This run uses the ASAP7 PDK with modified .lib files. The gates' delay, capacitance and power values were changed, so the results differ from those of the original ASAP7. The other PDK files (.lef, .gds, wire RC) are unchanged.

$ cat config.mk
export PLATFORM = asap7
export DESIGN_NAME = display_mode_ctrl
export DESIGN_NICKNAME = d
export VERILOG_FILES = /design/src/rtl/display_mode_ctrl.sv
export SDC_FILE = /design/constraint.sdc
export NUM_CORES = 1
export LEC_CHECK = 0
export BUFFER_PORTS_ARGS = -buffer_cell BUFx2_ASAP7_75t_R
export CAP_MARGIN = 20
export CORE_MARGIN = 1
export CORE_UTILIZATION = 55
export CORNER = TC
export CTS_CLUSTER_SIZE = 16
export DETAILED_ROUTE_END_ITERATION = 10
export PLACE_DENSITY = 0.74
export SLEW_MARGIN = 15
export SYNTH_ARGS = -nofsm -noshare
export SYNTH_HDL_FRONTEND = slang
export SYNTH_SLANG_ARGS = --single-unit
export TC_NLDM_LIB_FILES = /design/modified/asap7sc7p5t_AO_RVT_TT_nldm_211120.lib /design/modified/asap7sc7p5t_INVBUF_RVT_TT_nldm_220122.lib /design/modified/asap7sc7p5t_OA_RVT_TT_nldm_211120.lib /design/modified/asap7sc7p5t_SIMPLE_RVT_TT_nldm_211120.lib /design/modified/asap7sc7p5t_SEQ_RVT_TT_nldm_220123.lib
$ cat constraint.sdc
# times in ps, capacitances in fF
create_clock -name clk -period 330 [get_ports clk]
set_input_delay 33 -clock clk [delete_from_list [all_inputs] [get_ports clk]]
set_output_delay 33 -clock clk [all_outputs]
set_load 0.5 [all_outputs]
$ cat src/rtl/display_mode_ctrl.sv
// Front-panel 7-seg source sequencer: switch sync/debounce, optional auto-rotation,
// and a fixed blanking interval around every source change.
module display_mode_ctrl #(
    parameter int DEBOUNCE_CYCLES = 1_000_000,
    parameter int BLANK_CYCLES    = 50_000,
    parameter int DWELL_CYCLES    = 100_000_000
) (
    input  logic       clk,
    input  logic       rst_n,
    input  logic       sw_left,
    input  logic       sw_right,
    input  logic       auto_en,
    output logic [1:0] mode,
    output logic       blank,
    output logic       mode_strobe
);

    localparam int DEB_W   = $clog2(DEBOUNCE_CYCLES + 1);
    localparam int BLANK_W = $clog2(BLANK_CYCLES + 1);
    localparam int DWELL_W = $clog2(DWELL_CYCLES + 1);

    localparam logic [DEB_W-1:0]   DEB_LAST   = DEB_W'(DEBOUNCE_CYCLES - 1);
    localparam logic [BLANK_W-1:0] BLANK_LAST = BLANK_W'(BLANK_CYCLES - 1);
    localparam logic [DWELL_W-1:0] DWELL_LAST = DWELL_W'(DWELL_CYCLES - 1);

    localparam logic [0:0] ST_SHOW  = 1'b0;
    localparam logic [0:0] ST_BLANK = 1'b1;

    logic [1:0]         s1_q, s2_q, s2d_q;
    logic [1:0]         deb_q, deb_d;
    logic [DEB_W-1:0]   cnt_q, cnt_d;
    logic [1:0]         rot_q, rot_d;
    logic [DWELL_W-1:0] dcnt_q, dcnt_d;
    logic [0:0]         state_q, state_d;
    logic [1:0]         target_q, target_d;
    logic [BLANK_W-1:0] bcnt_q, bcnt_d;
    logic [1:0]         mode_q, mode_d;
    logic               blank_q, blank_d;
    logic               strobe_q, strobe_d;
    logic [1:0]         req;
    logic               rotating;

    assign rotating = auto_en && (deb_q == 2'b00);
    assign req      = rotating ? rot_q : deb_q;

    // deb only adopts a code that stayed unchanged for DEBOUNCE_CYCLES; any bounce restarts.
    always_comb begin
        // NOTE: every combinational output gets a default first so no latch is inferred.
        deb_d = deb_q;
        cnt_d = cnt_q;
        if ((s2_q != s2d_q) || (s2_q == deb_q)) begin
            cnt_d = '0;
        end else if (cnt_q == DEB_LAST) begin
            deb_d = s2_q;
            cnt_d = '0;
        end else begin
            cnt_d = cnt_q + DEB_W'(1);
        end
    end

    // Rotation pauses while a change is being blanked so the pending target stays requested.
    always_comb begin
        rot_d  = rot_q;
        dcnt_d = dcnt_q;
        if (!rotating) begin
            rot_d  = 2'b00;
            dcnt_d = '0;
        end else if (state_q == ST_SHOW) begin
            if (dcnt_q == DWELL_LAST) begin
                dcnt_d = '0;
                rot_d  = (rot_q == 2'b10) ? 2'b00 : rot_q + 2'b01;
            end else begin
                dcnt_d = dcnt_q + DWELL_W'(1);
            end
        end
    end

    always_comb begin
        state_d  = state_q;
        target_d = target_q;
        bcnt_d   = bcnt_q;
        mode_d   = mode_q;
        blank_d  = blank_q;
        strobe_d = 1'b0;
        case (state_q)
            ST_SHOW: begin
                blank_d = (mode_q == 2'b11);
                if (req != mode_q) begin
                    target_d = req;
                    bcnt_d   = '0;
                    blank_d  = 1'b1;
                    state_d  = ST_BLANK;
                end
            end
            ST_BLANK: begin
                blank_d = 1'b1;
                if (req != target_q) begin
                    target_d = req;
                    bcnt_d   = '0;
                end else if (bcnt_q == BLANK_LAST) begin
                    mode_d   = target_q;
                    strobe_d = 1'b1;
                    blank_d  = (target_q == 2'b11);
                    state_d  = ST_SHOW;
                end else begin
                    bcnt_d = bcnt_q + BLANK_W'(1);
                end
            end
            default: state_d = ST_SHOW;
        endcase
    end

    always_ff @(posedge clk) begin
        // NOTE: state is updated with non-blocking assignments so every flop samples pre-edge values.
        if (!rst_n) begin
            s1_q     <= 2'b00;
            s2_q     <= 2'b00;
            s2d_q    <= 2'b00;
            deb_q    <= 2'b00;
            cnt_q    <= '0;
            rot_q    <= 2'b00;
            dcnt_q   <= '0;
            state_q  <= ST_SHOW;
            target_q <= 2'b00;
            bcnt_q   <= '0;
            mode_q   <= 2'b00;
            blank_q  <= 1'b0;
            strobe_q <= 1'b0;
        end else begin
            s1_q     <= {sw_left, sw_right};
            s2_q     <= s1_q;
            s2d_q    <= s2_q;
            deb_q    <= deb_d;
            cnt_q    <= cnt_d;
            rot_q    <= rot_d;
            dcnt_q   <= dcnt_d;
            state_q  <= state_d;
            target_q <= target_d;
            bcnt_q   <= bcnt_d;
            mode_q   <= mode_d;
            blank_q  <= blank_d;
            strobe_q <= strobe_d;
        end
    end

    assign mode        = mode_q;
    assign blank       = blank_q;
    assign mode_strobe = strobe_q;

endmodule

$ cat asap7_excerpts/config.mk
# From asap7/config.mk (excerpt)
# The design's config.mk overrides what is set with ?=.
export DONT_USE_CELLS          = *x1p*_ASAP7* *xp*_ASAP7*
export DONT_USE_CELLS          += SDF* ICG*
export PLACE_DENSITY ?= 0.60
export MIN_ROUTING_LAYER       ?= M2
export MIN_CLK_ROUTING_LAYER   ?= M4
export MAX_ROUTING_LAYER       ?= M7
$ cat asap7_excerpts/tech.lef
# From asap7/lef/asap7_tech_1x_201209.lef (excerpt)
LAYER M2
  TYPE ROUTING ;
  DIRECTION HORIZONTAL ;
  WIDTH 0.018 ;
  PITCH 0.045 0.036 ;
END M2
LAYER M3
  TYPE ROUTING ;
  DIRECTION VERTICAL ;
  PITCH 0.036 ;
  WIDTH 0.018 ;
END M3
LAYER M4
  TYPE ROUTING ;
  DIRECTION HORIZONTAL ;
  PITCH 0.048 ;
  WIDTH 0.024 ;
END M4
LAYER M5
  TYPE ROUTING ;
  DIRECTION VERTICAL ;
  PITCH 0.048 ;
  WIDTH 0.024 ;
END M5
LAYER M6
  TYPE ROUTING ;
  DIRECTION HORIZONTAL ;
  PITCH 0.064 ;
  WIDTH 0.032 ;
END M6
LAYER M7
  TYPE ROUTING ;
  DIRECTION VERTICAL ;
  PITCH 0.064 ;
  WIDTH 0.032 ;
  TYPE ROUTING ;
  DIRECTION VERTICAL ;
END M7
# From asap7/lef/asap7sc7p5t_28_R_1x_220121a.lef (excerpt)
SITE asap7sc7p5t
  CLASS CORE ;
  SIZE 0.054 BY 0.270 ;
END asap7sc7p5t
$ cat asap7_excerpts/setRC.tcl
# From asap7/setRC.tcl (excerpt)
# Resistance in kohm and capacitance in fF, per um of wire. Final timing uses extracted values instead.
set_layer_rc -layer M2 -resistance 4.62311E-02 -capacitance 1.84542E-01
set_layer_rc -layer M3 -resistance 3.63251E-02 -capacitance 1.53955E-01
set_layer_rc -layer M4 -resistance 2.03083E-02 -capacitance 1.89434E-01
set_layer_rc -layer M5 -resistance 1.93005E-02 -capacitance 1.71593E-01
set_layer_rc -layer M6 -resistance 1.18619E-02 -capacitance 1.76146E-01
set_layer_rc -layer M7 -resistance 1.25311E-02 -capacitance 1.47030E-01
set_wire_rc -signal -resistance 3.23151E-02 -capacitance 1.73323E-01
set_wire_rc -clock -resistance 5.13971E-02 -capacitance 1.44549E-01
$ cat asap7_excerpts/modified/cells.lib
/* modified .lib (not the original values) */
/* Excerpt of the modified library that the flow read. Cells: for some kinds of gate, the type with
   the most total area after synthesis. Some cells of the worst setup path after synthesis are
   included. Some of that path's arcs have their delay table, with only the index points near the
   path's slews and loads. Where several tables fit an arc's edges, the slowest sets its delay;
   tables that set no delay on this path are left out. The other tables are samples, cut to their
   first index points. All files have the units and conditions of the first. Other cells, attributes
   and tables are omitted. */
/* /design/modified/asap7sc7p5t_AO_RVT_TT_nldm_211120.lib (modified) */
library (asap7sc7p5t_AO_RVT_TT_nldm_211120) {
  delay_model : table_lookup;
  capacitive_load_unit (1,ff);
  leakage_power_unit : "1pW";
  time_unit : "1ps";
  voltage_unit : "1V";
  nom_voltage : 0.7;
  lu_table_template (delay_template_7x7_x1) {
    variable_1 : input_net_transition;
    variable_2 : total_output_net_capacitance;
  }
  cell (AO32x1_ASAP7_75t_R) {
    area : 0.11664;
    leakage_power () {
      value : 98.7268;
    }
    pin (Y) {
      direction : output;
      function : "(A1 * A2 * A3) + (B1 * B2)";
      timing () {
        related_pin : "A1";
        timing_sense : positive_unate;
        timing_type : combinational;
        cell_rise (delay_template_7x7_x1) {
          index_1 ("5, 10, 20");
          index_2 ("0.72, 1.44, 2.88");
          values ( \
            "14.3031, 16.6753, 20.8316", \
            "15.139, 17.5459, 21.7007", \
            "17.1221, 19.5226, 23.6771" \
          );
        }
      }
    }
    pin (A1) {
      direction : input;
      capacitance : 0.653119;
    }
    pin (A2) {
      direction : input;
      capacitance : 0.541934;
    }
    pin (A3) {
      direction : input;
      capacitance : 0.604925;
    }
    pin (B1) {
      direction : input;
      capacitance : 0.575966;
    }
    pin (B2) {
      direction : input;
      capacitance : 0.521473;
    }
  }
}
/* /design/modified/asap7sc7p5t_INVBUF_RVT_TT_nldm_220122.lib (modified) */
library (asap7sc7p5t_INVBUF_RVT_TT_nldm_211120) {
  lu_table_template (delay_template_7x7_x1) {
    variable_1 : input_net_transition;
    variable_2 : total_output_net_capacitance;
  }
  cell (BUFx2_ASAP7_75t_R) {
    area : 0.0729;
    leakage_power () {
      value : 132.333;
    }
    pin (Y) {
      direction : output;
      function : "A";
      timing () {
        related_pin : "A";
        timing_sense : positive_unate;
        timing_type : combinational;
        cell_fall (delay_template_7x7_x1) {
          index_1 ("10, 20");
          index_2 ("5.76, 11.52, 23.04");
          values ( \
            "17.9475, 24.0451, 35.9329", \
            "20.1698, 26.3316, 38.2135" \
          );
        }
      }
    }
    pin (A) {
      direction : input;
      capacitance : 0.518251;
    }
  }
  cell (INVx1_ASAP7_75t_R) {
    area : 0.04374;
    leakage_power () {
      value : 32.23;
    }
    pin (Y) {
      direction : output;
      function : "!A";
      timing () {
        related_pin : "A";
        timing_sense : negative_unate;
        timing_type : combinational;
        cell_rise (delay_template_7x7_x1) {
          index_1 ("5, 10");
          index_2 ("0.72, 1.44");
          values ( \
            "6.90715, 9.84125", \
            "8.69936, 11.6159" \
          );
        }
      }
    }
    pin (A) {
      direction : input;
      capacitance : 0.706718;
    }
  }
}
/* /design/modified/asap7sc7p5t_OA_RVT_TT_nldm_211120.lib (modified) */
library (asap7sc7p5t_OA_RVT_TT_nldm_211120) {
  lu_table_template (delay_template_7x7_x1) {
    variable_1 : input_net_transition;
    variable_2 : total_output_net_capacitance;
  }
  cell (OAI21x1_ASAP7_75t_R) {
    area : 0.11664;
    leakage_power () {
      value : 92.4561;
    }
    pin (Y) {
      direction : output;
      function : "(!A1 * !A2) + (!B)";
      timing () {
        related_pin : "A1";
        timing_sense : negative_unate;
        timing_type : combinational;
        cell_rise (delay_template_7x7_x1) {
          index_1 ("5, 10, 20");
          index_2 ("0.72, 1.44");
          values ( \
            "5.47575, 6.98614", \
            "6.27976, 7.80531", \
            "7.94746, 9.55219" \
          );
        }
      }
    }
    pin (A1) {
      direction : input;
      capacitance : 1.6241;
    }
    pin (A2) {
      direction : input;
      capacitance : 1.39065;
    }
    pin (B) {
      direction : input;
      capacitance : 1.82601;
    }
  }
}
/* /design/modified/asap7sc7p5t_SIMPLE_RVT_TT_nldm_211120.lib (modified) */
library (asap7sc7p5t_SIMPLE_RVT_TT_nldm_211120) {
  lu_table_template (delay_template_7x7_x1) {
    variable_1 : input_net_transition;
    variable_2 : total_output_net_capacitance;
  }
  power_lut_template (power_template_7x7_x1) {
    variable_1 : input_transition_time;
    variable_2 : total_output_net_capacitance;
  }
  cell (AND2x2_ASAP7_75t_R) {
    area : 0.08748;
    pin (Y) {
      direction : output;
      function : "(A * B)";
      timing () {
        related_pin : "B";
        timing_sense : positive_unate;
        timing_type : combinational;
        cell_rise (delay_template_7x7_x1) {
          index_1 ("5, 10");
          index_2 ("1.44, 2.88");
          values ( \
            "13.5712, 16.0998", \
            "14.7294, 17.2532" \
          );
        }
      }
    }
    pin (A) {
      direction : input;
      capacitance : 0.695989;
    }
    pin (B) {
      direction : input;
      capacitance : 0.757904;
    }
  }
  cell (AND3x1_ASAP7_75t_R) {
    area : 0.08748;
    leakage_power () {
      value : 61.4636;
    }
    pin (Y) {
      direction : output;
      function : "(A * B * C)";
      internal_power () {
        related_pin : "C";
        rise_power (power_template_7x7_x1) {
          index_1 ("5, 10");
          index_2 ("0.72, 1.44, 2.88");
          values ( \
            "0.138456, 0.144495, 0.150987", \
            "0.133903, 0.139666, 0.146196" \
          );
        }
      }
    }
    pin (A) {
      direction : input;
      capacitance : 0.849247;
    }
    pin (B) {
      direction : input;
      capacitance : 0.796342;
    }
    pin (C) {
      direction : input;
      capacitance : 0.795298;
    }
  }
  cell (NAND2x1_ASAP7_75t_R) {
    area : 0.08748;
    leakage_power () {
      value : 56.566;
    }
    pin (Y) {
      direction : output;
      function : "(!A) + (!B)";
      timing () {
        related_pin : "A";
        timing_sense : negative_unate;
        timing_type : combinational;
        cell_rise (delay_template_7x7_x1) {
          index_1 ("5, 10, 20");
          index_2 ("0.72, 1.44, 2.88");
          values ( \
            "6.22626, 8.00478, 11.4737", \
            "7.2555, 9.0924, 12.5497", \
            "9.45042, 11.2527, 14.7529" \
          );
        }
      }
    }
    pin (A) {
      direction : input;
      capacitance : 1.39616;
    }
    pin (B) {
      direction : input;
      capacitance : 1.39637;
    }
  }
  cell (NOR2x1_ASAP7_75t_R) {
    area : 0.08748;
    leakage_power () {
      value : 48.4171;
    }
    pin (Y) {
      direction : output;
      function : "(!A * !B)";
      timing () {
        related_pin : "A";
        timing_sense : negative_unate;
        timing_type : combinational;
        cell_rise (delay_template_7x7_x1) {
          index_1 ("5, 10, 20");
          index_2 ("0.72, 1.44");
          values ( \
            "8.54645, 11.13", \
            "9.93105, 12.535", \
            "12.1294, 15.0269" \
          );
        }
      }
    }
    pin (A) {
      direction : input;
      capacitance : 1.13154;
    }
    pin (B) {
      direction : input;
      capacitance : 1.14941;
    }
  }
  cell (OR3x1_ASAP7_75t_R) {
    area : 0.08748;
    leakage_power () {
      value : 72.1141;
    }
    pin (Y) {
      direction : output;
      function : "(A) + (B) + (C)";
      internal_power () {
        related_pin : "C";
        rise_power (power_template_7x7_x1) {
          index_1 ("5, 10");
          index_2 ("0.72, 1.44, 2.88");
          values ( \
            "0.159387, 0.166056, 0.17181", \
            "0.153511, 0.160055, 0.166853" \
          );
        }
      }
    }
    pin (A) {
      direction : input;
      capacitance : 0.615169;
    }
    pin (B) {
      direction : input;
      capacitance : 0.575184;
    }
    pin (C) {
      direction : input;
      capacitance : 0.575482;
    }
  }
  cell (OR5x1_ASAP7_75t_R) {
    area : 0.11664;
    pin (Y) {
      direction : output;
      function : "(A) + (B) + (C) + (D) + (E)";
      timing () {
        related_pin : "C";
        timing_sense : positive_unate;
        timing_type : combinational;
        cell_fall (delay_template_7x7_x1) {
          index_1 ("10, 20");
          index_2 ("0.72, 1.44");
          values ( \
            "42.8077, 47.1948", \
            "44.7769, 49.1778" \
          );
        }
      }
    }
    pin (A) {
      direction : input;
      capacitance : 0.537327;
    }
    pin (B) {
      direction : input;
      capacitance : 0.488454;
    }
    pin (C) {
      direction : input;
      capacitance : 0.486726;
    }
    pin (D) {
      direction : input;
      capacitance : 0.487381;
    }
    pin (E) {
      direction : input;
      capacitance : 0.526182;
    }
  }
  cell (XOR2x2_ASAP7_75t_R) {
    area : 0.16038;
    leakage_power () {
      value : 126.826;
    }
    pin (Y) {
      direction : output;
      function : "(A * !B) + (!A * B)";
      timing () {
        related_pin : "B";
        timing_sense : negative_unate;
        timing_type : combinational;
        when : "A";
        cell_rise (delay_template_7x7_x1) {
          index_1 ("20, 40");
          index_2 ("1.44, 2.88");
          values ( \
            "36.9846, 40.6989", \
            "42.7434, 46.5222" \
          );
        }
      }
    }
    pin (A) {
      direction : input;
      capacitance : 1.30759;
    }
    pin (B) {
      direction : input;
      capacitance : 1.38028;
    }
  }
}
/* /design/modified/asap7sc7p5t_SEQ_RVT_TT_nldm_220123.lib (modified) */
library (asap7sc7p5t_SEQ_RVT_TT_nldm_220123) {
  lu_table_template (delay_template_7x7) {
    variable_1 : input_net_transition;
    variable_2 : total_output_net_capacitance;
  }
  power_lut_template (passive_power_template_7x1) {
    variable_1 : input_transition_time;
  }
  cell (DFFHQNx1_ASAP7_75t_R) {
    area : 0.2916;
    leakage_power () {
      value : 163.113;
    }
    pin (QN) {
      direction : output;
      function : "IQN";
      timing () {
        related_pin : "CLK";
        timing_sense : non_unate;
        timing_type : rising_edge;
        cell_fall (delay_template_7x7) {
          index_1 ("5, 10, 20");
          index_2 ("2.88, 5.76");
          values ( \
            "37.7247, 45.6776", \
            "38.8372, 46.7903", \
            "40.9308, 48.8858" \
          );
        }
      }
    }
    pin (CLK) {
      direction : input;
      capacitance : 0.659883;
      internal_power () {
        when : "(!D * !QN)";
        fall_power (passive_power_template_7x1) {
          index_1 ("5, 10, 20");
          values ( \
            "0.912401, 0.906944, 0.897565" \
          );
        }
      }
    }
    pin (D) {
      direction : input;
      capacitance : 0.776763;
    }
    ff (IQN,IQNN) {
      clocked_on : "CLK";
      next_state : "!D";
    }
  }
}
Results with the modified .lib:
Word-level counts from Yosys, hierarchy flattened
Cells that the tools add are included.
{ "classes": {"mux": 19, "addsub": 4, "eq_ne": 13, "reduce_logical": 11, "n_bitwise": 4} }
{ "op_table": {"columns": ["operator", "n"], "rows": [
  ["$mux 16", 3],
  ["$pmux 16 s2", 1],
  ["$add 27x1->27 const B", 1],
  ["$eq 27x27->1 const B", 1],
  ["$mux 27", 1],
  ["$add 20x1->20 const B", 1],
  ["$eq 20x20->1 const B", 1],
  ["$add 16x1->16 const B", 1],
  ["$eq 16x16->1 const B", 1],
  ["$reduce_and 2->1", 5],
  ["$mux 2", 4],
  ["$mux 1", 7],
  ["$eq 2x2->1 const B", 3],
  ["$ne 2x2->1", 3],
  ["$reduce_or 3->1", 2],
  ["$ne 2x1->1 const B", 2],
  ["$not 1->1", 4],
  ["$pmux 1 s2", 2],
  ["$pmux 2 s2", 1],
  ["$ne 3x3->1 const B", 1],
  ["$reduce_and 3->1", 1],
  ["$add 2x1->2 const B", 1],
  ["$eq 2x2->1", 1],
  ["$logic_not 2->1", 1],
  ["other kinds (2)", 2]
]} }
{ "totals": {"regBits": 80, "inputBits": 5, "elab_cells": 64} }

Logic depth before layout (Yosys ltp)
{ "depth": {"depth_word": 6, "depth_mapped": 9, "mapped_depth_nobuf": 6} }

Worst setup path before layout
Ideal clock, no wire load.
{ "synth_timing": {"kind": "register to register", "startpoint": "register dcnt_q[6]", "endpoint": "register dcnt_q[24]", "setup_slack_ps": 16.9, "arrival_time_ps": 304.3, "path_buffers": 2, "required_time_ps": 321.2, "path_stages_with_launch": 9, "setup_ps": 8.8, "path_cell_list": "DFFHQNx1 OR4x1 OR5x1 BUFx2 OR5x1 BUFx2 OR5x1 XOR2x2 AND2x2"} }
{ "synth_via": {"elab_chain_len": 2, "elab_cells_between_ends": 3, "classes_between": "add/sub (1); eq/ne (1); mux (1)"} }
{ "synth_rtl": {"columns": ["item", "line_no", "rtl"], "rows": [
  ["start: declaration", "33", "logic [DWELL_W-1:0] dcnt_q, dcnt_d;"],
  ["start signal: assignment", "136", "dcnt_q <= dcnt_d;"],
  ["$add 27x1->27 / $eq 27x27->1 (equally long branches)", "73, 69", null],
  ["$mux 27 (*)", "69", "if (dcnt_q == DWELL_LAST) begin"]
]} }
Every way passes the cells marked *; elsewhere a longest branch is shown, timed or not.
A chain may end at the register's enable or synchronous reset.

Worst setup path after layout
Same ends and word-level chain as after synthesis.

The excerpt's cells in the synthesized netlist
{ "synth_cell_usage": {"columns": ["lib_cell", "n", "area_um2"], "rows": [
  ["DFFHQNx1", 80, 23.328],
  ["AND3x1", 40, 3.499],
  ["OR3x1", 31, 2.712],
  ["XOR2x2", 16, 2.566],
  ["BUFx2", 32, 2.333],
  ["NAND2x1", 26, 2.274],
  ["AND2x2", 23, 2.012],
  ["INVx1", 37, 1.618],
  ["OAI21x1", 13, 1.516],
  ["AO32x1", 12, 1.400],
  ["NOR2x1", 14, 1.225],
  ["OR5x1", 10, 1.166],
  ["types not in the excerpt (15)", 98, 11.329],
  ["all cells", 432, 56.979]
]} }

Cell delays on the worst setup path before layout
Ideal clock, no wire load.
{ "synth_path_start": {"kind": "register to register", "launch_clk_at_ps": 0.0} }
{ "synth_arcs": {"columns": ["lib_cell", "pins", "edges", "in_slew_ps", "load_cap_fF", "arc_delay_ps", "t_out_ps"], "rows": [
  ["DFFHQNx1", "CLK to QN", "rise to fall", 0.0, 4.09, 40.0, 40.0],
  ["OR4x1", "C to Y", "fall to fall", 27.3, 0.53, 38.2, 78.1],
  ["OR5x1", "E to Y", "fall to fall", 12.3, 0.52, 44.3, 122.5],
  ["BUFx2", "A to Y", "fall to fall", 14.3, 5.80, 18.9, 141.4],
  ["OR5x1", "C to Y", "fall to fall", 15.0, 0.52, 42.6, 184.0],
  ["BUFx2", "A to Y", "fall to fall", 14.2, 7.57, 20.8, 204.8],
  ["OR5x1", "E to Y", "fall to fall", 18.6, 1.37, 50.7, 255.4],
  ["XOR2x2", "B to Y", "fall to rise", 20.5, 0.76, 35.4, 290.8],
  ["AND2x2", "B to Y", "rise to rise", 9.6, 0.78, 13.5, 304.3]
]} }
{ "synth_capture": {"arrival_time_ps": 304.3, "required_time_ps": 321.2, "setup_slack_ps": 16.9} }

Results with the modified .lib:
==> flow_summary_export.csv <==
group,metric,value,unit
synth,ys_ff_latch,80,
timing,fin_crit,302,ps
floorplan,die_area,148,um^2
final_layout,nets,437,
clocking,holdBufCountCts,2,
clocking,worstSkewPairLatency,45,ps
place,place_congestion,0.550,
timing,setup_slack,27.7,ps
synth,syn_area_per_cell,0.132,um^2
power,leakage,37.8,nW
synth,yosys.cell_types.count,27,
clocking,root_buffer,"BUFx2",
worst_setup_path,path_max_fanout,4,
worst_setup_path,worst-setup-path-type,"flip-flop to flip-flop",
timing,setup_tns,0,ps
place,hpwl,596,um
final_layout,multi_input_comb_area,29.6,um^2
routing,post_drt_wl_per_cell,1.66,um
routing,drt_first_pass_iters,4,
timing,post-route-period-util,91.6,%
routing,dr.first_iter.drc_count,83,
floorplan,die_height,12.2,um
clocking,clk_pin_slew_worst_paths,34,ps
floorplan,fp.dieW,12.2,um
floorplan,rows,37,
grt,grt_pass1_wl,1470,um
power,powerDensity,11200,nW/um^2
final_layout,seq_area,23.3,um^2
place,portBuffers,8,
run,maxCapViolations,0,
worst_setup_path,cp.required,365,ps
grt,grt_pass1_vias,3489,
grt,gr-usage-all-layers,7.30,%
worst_hold_path,worstHoldPathType,"input pin to flip-flop",
routing,ant_nets,0,
clocking,clock_sinks,80,
timing,drv_slew,0,
clocking,numCtsBuffers,9,
synth,syn-num-nets,437,
grt,grt_max_degree,25,
clocking,ctsHtreeMaxLevel,3,
routing,totalWireLength,847,um
place,place_ws,33.1,ps
clocking,cts_resized,0,
worst_setup_path,crit_path_start_kind,"flip-flop",
timing,rsz0062_at_grt,"false",
clocking,cts_buffer_depth,2,
power,peakVddDrop,0.00396,V
timing,worst_pin_slew,118,ps
timing,relSlewSlack,63.2,%
final_layout,diodes,0,
final_layout,n_fill_cell,517,
synth,ys_async_sr_fraction,0,%
final_layout,drive_above_1_share,27.7,%
worst_setup_path,worst_setup_path_end_kind,"flip-flop",
worst_setup_path,crit_path_start,"dcnt_q[6]",
synth,synth_flop_cell,"DFFHQNx1",
timing,finalSetupViolations,0,
floorplan,ioPinCount,9,
timing,fmax,3310,MHz
synth,ys_warn_count,1,
clocking,cts_tree,"done",
timing,hold_violations,0,
place,placed_area,58.3,um^2
synth,yosysSeqAreaShare,40.9,%
floorplan,start_util,56.2,%
timing,fin_skew,5.52,ps
worst_hold_path,hold_start,"sw_right",
floorplan,coreArea,101,um^2
worst_setup_path,arrival,337,ps
synth,synthCells,432,
outcome,run_status,"completed",
final_layout,areaGrowthSynthToFinish,5.22,%
routing,drc,0,
routing,viasPerCell,7.08,
routing,num_vias,3617,
clocking,cts_setup_buffers,0,
worst_setup_path,r2r-start,"dcnt_q[6]",
synth,syn_area,57.0,um^2
final_layout,fin_area,60.0,um^2
grt,grt_overflow,0,
==> power breakdown <==
part	leakage [nW]	internal [mW]	switching (mW)
combinational	24.2	0.00585	0.00794
clock	1.09	0.0620	0.137
sequential	12.4	0.454	0.00177
total	37.8	0.522	0.147
==> layout by cell type (no fill, tap or decap), types with 12 or more instances in the layout <==
cell / Yosys / layout
DFFHQNx1: 80 / 80
AND3x1: 40 / 40
INVx1: 37 / 37
OR3x1: 31 / 31
NAND2x1: 26 / 26
AND4x1: 24 / 24
AND2x2: 23 / 23
BUFx2: 32 / 19
XOR2x2: 16 / 16
OR2x2: 15 / 15
NOR2x1: 14 / 14
OR4x1: 14 / 14
OAI21x1: 13 / 13
AO32x1: 12 / 12
BUFx3: 0 / 12
==> per-layer routing <==
metal  global-route usage [%]  vias up  wire length [um]
M1                          -     1519                 -
M2                       17.2     1941               364
M3                       14.3      137               412
M4                       2.14       20                52
M5                       1.99        0                17
M6                          0        0                 0
M7                          0        -                 0
==> final cells by class <==
| cell class | instances | share of cell area [%] |
|---|---|---|
| tap | 74 | 3.60 |
| timing repair buffer | 22 | 2.97 |
| sequential | 80 | 38.9 |
| clock buffer | 9 | 1.09 |
| clock inverter | 7 | 1.43 |
| multi-input combinational | 282 | 49.3 |
| inverter | 37 | 2.70 |
==> flip-flops by register name, indices dropped and copies added (netlist names) <==
name	flops
s1_q	2
state_q	1
s2d_q	2
blank	1
target_q	2
bcnt_q	16
deb_q	2
s2_q	2
rot_q	2
dcnt_q	27
mode_strobe	1
cnt_q	20
mode	2
==> cell usage after synthesis, drive strengths merged, types with 11 or more instances <==
cell type,n,area (um^2)
AND2,23,2.01
AND3,40,3.50
AND4,24,2.45
AO32,12,1.40
BUF,33,2.48
DFFHQN,80,23.3
INV,37,1.62
NAND2,26,2.27
NOR2,14,1.22
OAI21,13,1.52
OR2,15,1.31
OR3,32,2.81
OR4,15,1.55
XNOR2,11,1.78
XOR2,16,2.57
==> path summary, 6_finish.rpt <==
kind	end	slack [ps]	depth (start not counted)
max	dcnt_q[24]	28	6
max reg2reg	dcnt_q[24]	28	6
min reg2reg	s2_q[0]	34	1
min	s1_q[0]	8	3
==> critical path, stage by stage (launching register included) <==
cell	delay [ps]
DFFHQNx1	48
OR4x1	40
OR5x1	50
OR5x1	53
OR5x1	53
XOR2x2	36
AND2x2	14
==> cell families (layout without fill, tap and decap cells) <==
group | Yosys count | in the layout | share of synthesized area [%]
flops | 80 | 80 | 40.9
buf+inv | 70 | 75 | 7.19
simple gates | 211 | 211 | 34.8
xor+xnor | 27 | 27 | 7.63
compound gates | 44 | 44 | 9.44
==> metrics by stage <==
| step | total power, mW | hold WS, ps | utilization, % | cells |
|---|---|---|---|---|
| finish | 0.669 | 7.74 | 59.1 | 511 |
| global route | 0.679 | 3.51 | 59.1 | 511 |
| CTS | 0.670 | 6.89 | 59.1 | 511 |
| detailed placement | 0.490 | 34.4 | 57.5 | 493 |
| global placement | 0.490 | 34.7 | 57.5 | 493 |
| floorplan | 0.489 | 33.6 | - | 432 |
No activity file was read; power rests on OpenSTA's default activity.
